--- config.mk ---
export PLATFORM = ihp-sg13g2
export DESIGN_NAME = cache_mem_arbiter
export DESIGN_NICKNAME = d
export VERILOG_FILES = /design/src/rtl/cache_mem_arbiter.sv
export SDC_FILE = /design/constraint.sdc
export NUM_CORES = 1
export LEC_CHECK = 0
export BUFFER_PORTS_ARGS = -buffer_cell sg13g2_buf_2
export CORE_MARGIN = 20
export CORE_UTILIZATION = 27
export CTS_CLUSTER_SIZE = 6
export DETAILED_ROUTE_END_ITERATION = 12
export MAX_ROUTING_LAYER = Metal4
export PLACE_DENSITY_LB_ADDON = 0.05
export SYNTH_ARGS = -nofsm -noshare
export SYNTH_HDL_FRONTEND = slang
export SYNTH_SLANG_ARGS = --single-unit
--- constraint.sdc ---
create_clock -name clk -period 0.9 [get_ports clk]
set_clock_uncertainty 0.2 [all_clocks]
set_input_delay 0 -clock clk [delete_from_list [all_inputs] [get_ports clk]]
set_output_delay 0 -clock clk [all_outputs]
set_load 0.005 [all_outputs]
--- src/rtl/cache_mem_arbiter.sv ---
// Round-robin arbiter sharing one memory controller between the I-cache and D-cache.
// A grant is held for a whole transaction and is always followed by one idle cycle.
module cache_mem_arbiter #(
    parameter int ADDR_W       = 32,
    parameter int DATA_W       = 32,
    parameter int RESET_PRIO_D = 1
) (
    input  logic              clk,
    input  logic              nrst,
    input  logic              i_read,
    input  logic [ADDR_W-1:0] i_addr,
    input  logic              i_done,
    output logic              i_ready,
    output logic [DATA_W-1:0] i_load,
    input  logic              d_read,
    input  logic              d_write,
    input  logic [ADDR_W-1:0] d_addr,
    input  logic [DATA_W-1:0] d_store,
    input  logic              d_done,
    output logic              d_ready,
    output logic [DATA_W-1:0] d_load,
    output logic              m_read,
    output logic              m_write,
    output logic [ADDR_W-1:0] m_addr,
    output logic [DATA_W-1:0] m_store,
    output logic              m_done,
    input  logic              m_ready,
    input  logic [DATA_W-1:0] m_load,
    output logic              grant_i,
    output logic              grant_d
);

    typedef enum logic [1:0] {
        ARB_IDLE  = 2'd0,
        ARB_GNT_I = 2'd1,
        ARB_GNT_D = 2'd2
    } arb_state_t;

    arb_state_t state_reg, state_next;
    logic       rr_reg, rr_next;     // 1: D wins a tie, 0: I wins a tie
    logic       req_i, req_d;

    assign req_i = i_read;
    assign req_d = d_read | d_write;

    always_ff @(posedge clk) begin
        if (!nrst) begin
            state_reg <= ARB_IDLE;
            rr_reg    <= (RESET_PRIO_D != 0);
        end else begin
            state_reg <= state_next;
            rr_reg    <= rr_next;
        end
    end

    assign grant_i = (state_reg == ARB_GNT_I);
    assign grant_d = (state_reg == ARB_GNT_D);

    always_comb begin
        state_next = state_reg;
        rr_next    = rr_reg;
        m_read     = 1'b0;
        m_write    = 1'b0;
        m_addr     = '0;
        m_store    = '0;
        m_done     = 1'b0;
        i_ready    = 1'b0;
        i_load     = '0;
        d_ready    = 1'b0;
        d_load     = '0;

        // Outputs are forced quiet while reset is held, even before the state register clears.
        if (nrst) begin
            case (state_reg)
                ARB_IDLE: begin
                    if (req_i && (!req_d || !rr_reg)) begin
                        state_next = ARB_GNT_I;
                    end else if (req_d) begin
                        state_next = ARB_GNT_D;
                    end
                end
                ARB_GNT_I: begin
                    // A requester that dropped everything is aborting; the bus goes quiet at once.
                    if (req_i || i_done) begin
                        m_read  = i_read;
                        m_addr  = i_addr;
                        m_done  = i_done;
                        i_ready = m_ready;
                        i_load  = m_load;
                    end
                    if (m_ready && i_done) begin
                        state_next = ARB_IDLE;
                        rr_next    = 1'b1;
                    end else if (!req_i) begin
                        state_next = ARB_IDLE;
                    end
                end
                ARB_GNT_D: begin
                    if (req_d || d_done) begin
                        m_read  = d_read;
                        m_write = d_write;
                        m_addr  = d_addr;
                        m_store = d_store;
                        m_done  = d_done;
                        d_ready = m_ready;
                        d_load  = m_load;
                    end
                    if (m_ready && d_done) begin
                        state_next = ARB_IDLE;
                        rr_next    = 1'b0;
                    end else if (!req_d) begin
                        state_next = ARB_IDLE;
                    end
                end
                default: state_next = ARB_IDLE;
            endcase
        end
    end

endmodule
==> results by stage, run 1 <==
Cells and area:
- At the end of the flow the core is filled with cells to 0.7768.
- The final standard cell area without fillers is roughly 6600 µm².
- The number of nets in the layout is between 700 and 800.
- The area overhead of the layout relative to synthesis is 177.6%.
- The repair_antennas step left the layout with diodes totalling 0.
- The sequential standard cell area is 150.6 µm².
- The layout has between 300 and 400 filler cells.
- The share of post-route cells with drive strength above 1 is 0.5640.
- The flip-flop count of the largest register after layout is 2.
- The multi-input combinational cells in the finished layout cover a total of 1952 µm².

Floorplan:
- The die covers 17840 µm².
- The total number of placement rows is 24.
- 271 I/O pins were placed.
- The die boundary height is 133.6 µm.
- The number of tap cells added at floorplan is 0.
- The placeable core area is around 8400 µm².
- The die is 133.6 µm wide.
- The initial cell density of the core is 0.2799.

Clocking:
- TritonCTS built the clock tree.
- The number of clock buffers inserted by TritonCTS is 3.
- After clock tree synthesis, the clock-pin slew on the worst setup and hold paths is 0.03 ns.
- The tree built by TritonCTS fans out to 3 sinks.
- CTS built an H-tree with a depth of 1.
- The maximum clock path buffer count is 2.
- The clock root buffer is buf_4.
- In this run, post-CTS hold repair placed 34 buffers.
- For the worst-skew pair, the clock arrives at the later sink with an insertion delay of 0.15 ns.

Drt:
- Summed over all layers, the routed wires come to 16750 µm.
- The antenna violation net count after detailed routing is 0.
- The mean routed wirelength per cell is about 28 µm.
- In the routed layout, each cell is associated on average with a via count of roughly 4.9.
- After detailed routing, the number of remaining DRC violations is 0.
- The first-pass detailed-route iteration total is 4.
- The routed via count is 2923.
- In this run, the number of DRC markers left after iteration 0 of detailed routing was 162.

Logic synthesis:
- The count of unique library cells instantiated by Yosys is 21.
- The number of synthesized register bits is 3.
- The synthesized area per cell is 9.533 µm².
- By area the synthesized netlist is led by and2_1, a21o_1, nor3_1.
- The most common flop cell mapped by yosys is dfrbpq_1.
- The commonest cells after synthesis are and2_1, inv_1, a21o_1, nor3_1, buf_2.
- Of all cell types, the one taking the most synthesized area is and2_1.
- The most common cell in the synthesized netlist is and2_1.
- The share of the synthesized area in the top cell type is 0.3799.
- The share of the Yosys chip area taken by registers is 0.06217.
- For this run, the number of Yosys warnings is 1.
- The synthesized netlist occupies a cell area of 2364 µm².
- The post-synthesis instance total is 248.

Min path:
- The hold-critical path endpoint is state_reg[0].
- The path class of the lowest-slack min-delay path is input pin to register.
- The launch point of the worst hold path is nrst.
- Counting instances, the worst hold path has a depth of 5.

GRT:
- The Metal3 track utilization from global routing is 0.1836.
- Summed over all layers, the global routing overflow is 0.
- The number of global-route vias before repair was 2904.
- The initial antenna violation count is 0.
- The layer flagged by global routing as most heavily used is Metal2.
- The total routing resource utilization after global routing is 0.1672.
- The global routing Metal2 resource utilization is 0.3101.
- Entering global routing, the biggest net connects 9 pins.
- The Metal4 track demand over resource is 0.002416.
- The first global-routing pass estimated between 20000 and 25000 µm of wire.

Setup path:
- The nature of the critical path endpoint is a primary output.
- The launch point of the worst reg-to-reg path is state_reg[1].
- The critical-path maximum fanout is 7.
- The required time of the worst setup path is 0.70 ns.
- Among the stages of the critical path, the cell type that occurs most often is buf_8.
- On the worst path, the slowest cell contributes a delay of 0.18 ns.
- The endpoint identified for the worst register-to-register timing path is state_reg[1].
- STA classifies the critical path startpoint as a register.
- In this run the register-to-register setup slack is -0.03 ns.
- The arrival time of data at the critical path endpoint is approximately 1.1 ns.
- The number of cell instances on the worst register-to-register path is 4.
- The standard cell with the maximum stage delay on the critical path is dfrbpq_2.
- Traced cell by cell, the critical path runs through nand3b_1, buf_4, nor2_2, buf_8, buf_8, and2_1, buf_2.
- The critical path in this run is classified as register to primary output.

STA:
- Setup violations remaining at the end of the flow were counted as 136.
- The final critical-path setup slack is -0.3681 ns.
- The slew at the pin closest to its max-slew limit is 0.2225 ns.
- The number of hold-slack violations in the final timing report was 3.
- The number of max-fanout violations in the final report is 0.
- For the finished layout, the period the worst path requires is 1.268 ns.
- The final period utilization is 1.409.
- The count of final max-slew check failures is 0.
- The final-layout worst hold slack is -0.01765 ns.
- The worst pin sits at a relative slew slack of 0.9113.
- Based on the critical path, the design can be clocked at up to 788.6 MHz.
- Setup repair after global routing could not meet its margin everywhere.

Power:
- The worst-case vdd ir drop is 3.740 mV.
- The reported leakage power is 206.0 nW.
- The design draws 1.223 mW.
- In this run the power density over the cells is 186.3 nW/µm².

Status:
- The final reports fail on hold timing, setup timing.
- The run finished, with violations left.

Placement:
- The total cell area at the placement stage is 5291 µm².
- At the end of routability-driven placement, the weighted congestion stood at between 0.8 and 0.9.
- Input and output buffers added on the ports amount to 270.
- The half-perimeter wire length after detailed placement is 12970 µm.

Flow run:
- The tool flagged a number of max-cap violations equal to 0.
==> through the flow <==
| stage | setup WS [ns] | hold WS [ns] | setup TNS (ns) | std cells |
|---|---|---|---|---|
| final | -0.3681 | -0.01765 | -42.84 | 594 |
| after global routing | -0.4319 | -0.01189 | -50.66 | 594 |
| after CTS | -0.3656 | -0.03181 | -42.67 | 593 |
| after detailed placement | -0.2004 | -0.01193 | -18.73 | 553 |
| after global placement | -0.1820 | -0.01129 | -17.07 | 553 |
| after floorplan | -0.02125 | -0.1417 | -1.371 | 250 |
==> power breakdown <==
part	switching (mW)	internal [mW]
sequential	0.00293	0.184
clock	0.0490	0.124
combinational	0.314	0.549
==> final cells by class <==
type	count	area share
clock buffer	3	0.006635
clock inverter	1	0.0008294
inverter	36	0.02986
multi-input combinational	187	0.2975
sequential	3	0.02295
tie	3	0.003318
timing repair buffer	361	0.6389
==> worst max-delay path by stage <==
stage                  from     endpoint  cells after the start
5_1_grt        state_reg[1]    d_load[4]                      7
6_report       state_reg[0]   d_load[27]                      7
3_5_place_dp   state_reg[0]  m_store[30]                      7
4_1_cts        state_reg[0]   d_load[31]                      7
3_3_place_gp   state_reg[0]  m_store[25]                      7
2_1_floorplan  state_reg[0]   d_load[12]                      6
==> cell families (layout without fill, tap and decap cells) <==
| group | after synthesis | after routing | synth area share |
|---|---|---|---|
| flip-flops | 3 | 3 | 0.06217 |
| other | 1 | 3 | 0.003070 |
| buffers and inverters | 57 | 401 | 0.1573 |
| AND/OR/NAND/NOR | 149 | 149 | 0.5810 |
| AO/OA/AOI/OAI | 38 | 38 | 0.1964 |
==> routing by layer <==
metal   wire length (µm)  part of all wire  vias up
Metal5                 0                 0        -
Metal4               448             0.027        0
Metal1                 -                 -     1469
Metal2              8778              0.52     1363
Metal3              7522              0.45       91
==> placed cells by master (no fill, tap or decap), drive strengths merged <==
| master | n |
|---|---|
| a21oi | 3 |
| nor2 | 2 |
| nand3 | 4 |
| or2 | 1 |
| dfrbpq | 3 |
| dlygate4sd3 | 34 |
| nand3b | 2 |
| a22oi | 2 |
| and3 | 1 |
| nor3 | 33 |
| buf | 330 |
| tiehi | 3 |
| inv | 37 |
| and2 | 99 |
| and4 | 1 |
| a21o | 32 |
| nor2b | 5 |
| nand2 | 1 |
| o21ai | 1 |
==> repair_timing <==
item | 4_1_cts | 5_1_grt
pin swaps | 46 | 35
resized for setup | 53 | 17
setup buffers | 2 | 2
endpoints found under the hold margin | 32 | 1
setup endpoints to repair | 135 | 138
==> worst max-delay path: cells and delay by family (launching register included) <==
kind          cells  cell delay (ns)
simple gates      3             0.33
buf+inv           4             0.41
flops             1             0.18
Power figures use the tool's default switching activity.
==> run 2, diff against run 1 <==
--- a/config.mk
+++ b/config.mk
@@ -5,13 +5,15 @@
 export SDC_FILE = /design/constraint.sdc
 export NUM_CORES = 1
 export LEC_CHECK = 0
-export BUFFER_PORTS_ARGS = -buffer_cell sg13g2_buf_2
+export BUFFER_PORTS_ARGS = -buffer_cell sg13g2_buf_4
 export CORE_MARGIN = 20
 export CORE_UTILIZATION = 27
 export CTS_CLUSTER_SIZE = 6
 export DETAILED_ROUTE_END_ITERATION = 12
 export MAX_ROUTING_LAYER = Metal4
 export PLACE_DENSITY_LB_ADDON = 0.05
+export SETUP_SLACK_MARGIN = 0.02
 export SYNTH_ARGS = -nofsm -noshare
 export SYNTH_HDL_FRONTEND = slang
 export SYNTH_SLANG_ARGS = --single-unit
+export TNS_END_PERCENT = 100
==> run 2 against run 1 <==
Net effect:
- the flow now stops in 5_1_grt
- synthesized cell count unchanged
- synthesized area unchanged
==> results by stage, run 2 <==
GRT:
- Entering global routing, the biggest net connects 9 pins.

Clocking:
- The maximum clock path buffer count came to 2 (unchanged).
- The number of sinks handled by clock tree synthesis is 3 (unchanged).
- The tree is rooted in a buf_4.
- The H-tree depth is 1 (unchanged).
- The number of clock buffers inserted by TritonCTS is 3 (unchanged).

Floorplan:
- The die boundary height came to 133.6 µm (unchanged).
- The initial cell density of the core came to 0.2799 (unchanged).
- The width of the die is 133.6 µm (unchanged).
- The count of boundary I/O pins came to 271 (unchanged).
- The total number of placement rows came to 24 (unchanged).

Placement:
- The half-perimeter wire length after detailed placement was 14740 µm (+14%).
- The pre-CTS worst setup slack is -0.2115 ns (-0.01104 ns).
- The total instance count after detailed placement was 557 (+0.72%).
- The count of buffers inserted at the top-level ports is 270 (unchanged).
- The global placement routability congestion is 0.8232 (+2.8%).

Logic synthesis:
- In the post-synthesis netlist, the biggest area contributors are and2_1, a21o_1, nor3_1.
- The yosys synthesis warning count was 1 (unchanged).
- The count of unique library cells instantiated by Yosys came to 21 (unchanged).
- The synthesized area per cell was 9.533 µm² (unchanged).
- Among all flip-flop cells after synthesis, the most frequent one is dfrbpq_1.
- The total standard cell area after synthesis is 2364 µm² (unchanged).
- The post-synthesis instance total is 248 (unchanged).
- The most common cell in the synthesized netlist is and2_1.
- The library cell with the largest summed area after synthesis is and2_1.
- Ranked by instance count, the synthesized netlist is headed by and2_1, inv_1, a21o_1, nor3_1, buf_2.
- The share of the synthesized area in the top cell type is 0.3799 (unchanged).
- The part of the Yosys area used for sequential elements is 0.06217 (unchanged).
- The number of synthesized register bits came to 3 (unchanged).

Status:
- The flow did not finish.
- The first error in the log reads "[ERROR DPL-0038] Utilization greater than 100%, impossible to legalize".
- The flow stopped in 5_1_grt.

STA:
- After the last repair the worst path ends at an output port.
- The worst endpoint from the post-global-route timing repair is d_load[27].
-- run 2: cell counts after synthesis --
Identical to the previous run, type by type.
-- run 2: stage by stage --
step / util / hold WS, ns / area (µm²)
after CTS: 0.9871 / -0.07598 / 8339
after detailed placement: 0.8054 / -0.01040 / 6804
after global placement: 0.8054 / -0.01200 / 6804
after floorplan: - / -0.1417 / 2556
-- run 2: cells by family after synthesis --
kind of cell    share of synthesized area
simple gates                       0.5810
buf+inv                            0.1573
compound gates                     0.1964
flops                             0.06217
other cells                      0.003070
-- run 2: timing repair --
action	in CTS
endpoints found under the setup margin	138
resized for setup	71
endpoints found under the hold margin	58
hold buffers	50
setup buffers	6
pin swaps	43
==> run 3, diff against run 2 <==
==> config.mk (replaced) <==
export PLATFORM = ihp-sg13g2
export DESIGN_NAME = cache_mem_arbiter
export DESIGN_NICKNAME = d
export VERILOG_FILES = /design/src/rtl/cache_mem_arbiter.sv
export SDC_FILE = /design/constraint.sdc
export NUM_CORES = 1
export LEC_CHECK = 0
export BUFFER_PORTS_ARGS = -buffer_cell sg13g2_buf_4
export CORE_AREA = 20 20 111 114
export DETAILED_ROUTE_END_ITERATION = 12
export DIE_AREA = 0 0 131 134
export PLACE_DENSITY_LB_ADDON = 0.15
export SYNTH_ARGS = -nofsm -noshare
export SYNTH_HDL_FRONTEND = slang
export SYNTH_SLANG_ARGS = --single-unit
export TNS_END_PERCENT = 100
==> constraint.sdc (replaced) <==
create_clock -name clk -period 1.15 [get_ports clk]
set_clock_uncertainty 0.2 [all_clocks]
set_input_delay 0 -clock clk [delete_from_list [all_inputs] [get_ports clk]]
set_output_delay 0 -clock clk [all_outputs]
set_load 0.005 [all_outputs]
==> run 3 against run 2 <==
Net effect:
- the flow again stops in 5_1_grt
- synthesized cell count stayed put
- synthesized area is the same
==> results by stage, run 3 <==
Clocking:
- The clock root buffer is buf_4.
- The number of clock buffers inserted by TritonCTS was 3 (unchanged).
- The H-tree depth was 1 (unchanged).
- The maximum clock path buffer count is 2 (unchanged).
- The number of sinks handled by clock tree synthesis is 3 (unchanged).

Logic synthesis:
- The share of the synthesized area in the top cell type was 0.3799 (unchanged).
- By area the synthesized netlist is led by and2_1, a21o_1, nor3_1.
- The total standard cell area after synthesis is 2364 µm² (unchanged).
- The most common cell in the synthesized netlist is and2_1.
- The number of synthesized register bits came to 3 (unchanged).
- After synthesis, the most frequently instantiated cells are and2_1, inv_1, a21o_1, nor3_1, buf_2.
- The synthesized area per cell is 9.533 µm² (unchanged).
- The library cell with the largest summed area after synthesis is and2_1.
- The most common flop cell mapped by yosys is dfrbpq_1.
- The count of unique library cells instantiated by Yosys is 21 (unchanged).
- The part of the Yosys area used for sequential elements is 0.06217 (unchanged).
- The yosys synthesis warning count is 1 (unchanged).
- The post-synthesis instance total is 248 (unchanged).

Status:
- The last stage the flow got to is 5_1_grt.
- The flow did not finish.
- The tool reported: "[ERROR DPL-0038] Utilization greater than 100%, impossible to legalize".

Floorplan:
- The count of boundary I/O pins is 271 (unchanged).
- The die boundary height was 134 µm (+0.32%).
- The width of the die is 131 µm (-1.9%).
- The initial cell density of the core is 0.2873 (+0.007404).
- The total number of placement rows is 24 (unchanged).

Placement:
- The count of buffers inserted at the top-level ports is 270 (unchanged).
- The pre-CTS worst setup slack was -0.003545 ns (+0.2079 ns).
- The total cell area at the placement stage is 6490 µm² (-4.6%).
- The global placement routability congestion is 0.6141 (-25%).
- The half-perimeter wire length after detailed placement is 14860 µm (+0.83%).

STA:
- After the last repair the worst path ends at an output port.
- In the global-route stage, repair_timing last flagged the worst endpoint as m_addr[24].

GRT:
- Entering global routing, the biggest net connects 9 pins.
==> run 3: cells by family after synthesis <==
family | count (synthesis) | synth area share
simple gates | 149 | 0.5810
buf+inv | 57 | 0.1573
compound gates | 38 | 0.1964
flops | 3 | 0.06217
other cells | 1 | 0.003070
==> run 3: metrics by stage <==
step / std cells / utilization
CTS: 602 / 0.9711
global placement: 534 / 0.7886
floorplan: 250 / -
detailed placement: 534 / 0.7886
==> run 3: what timing repair did <==
| action | 4_1_cts |
|---|---|
| setup buffers | 9 |
| hold endpoints to repair | 63 |
| hold buffers | 55 |
| setup endpoints to repair | 121 |
| resized for setup | 64 |
| pin swaps | 10 |
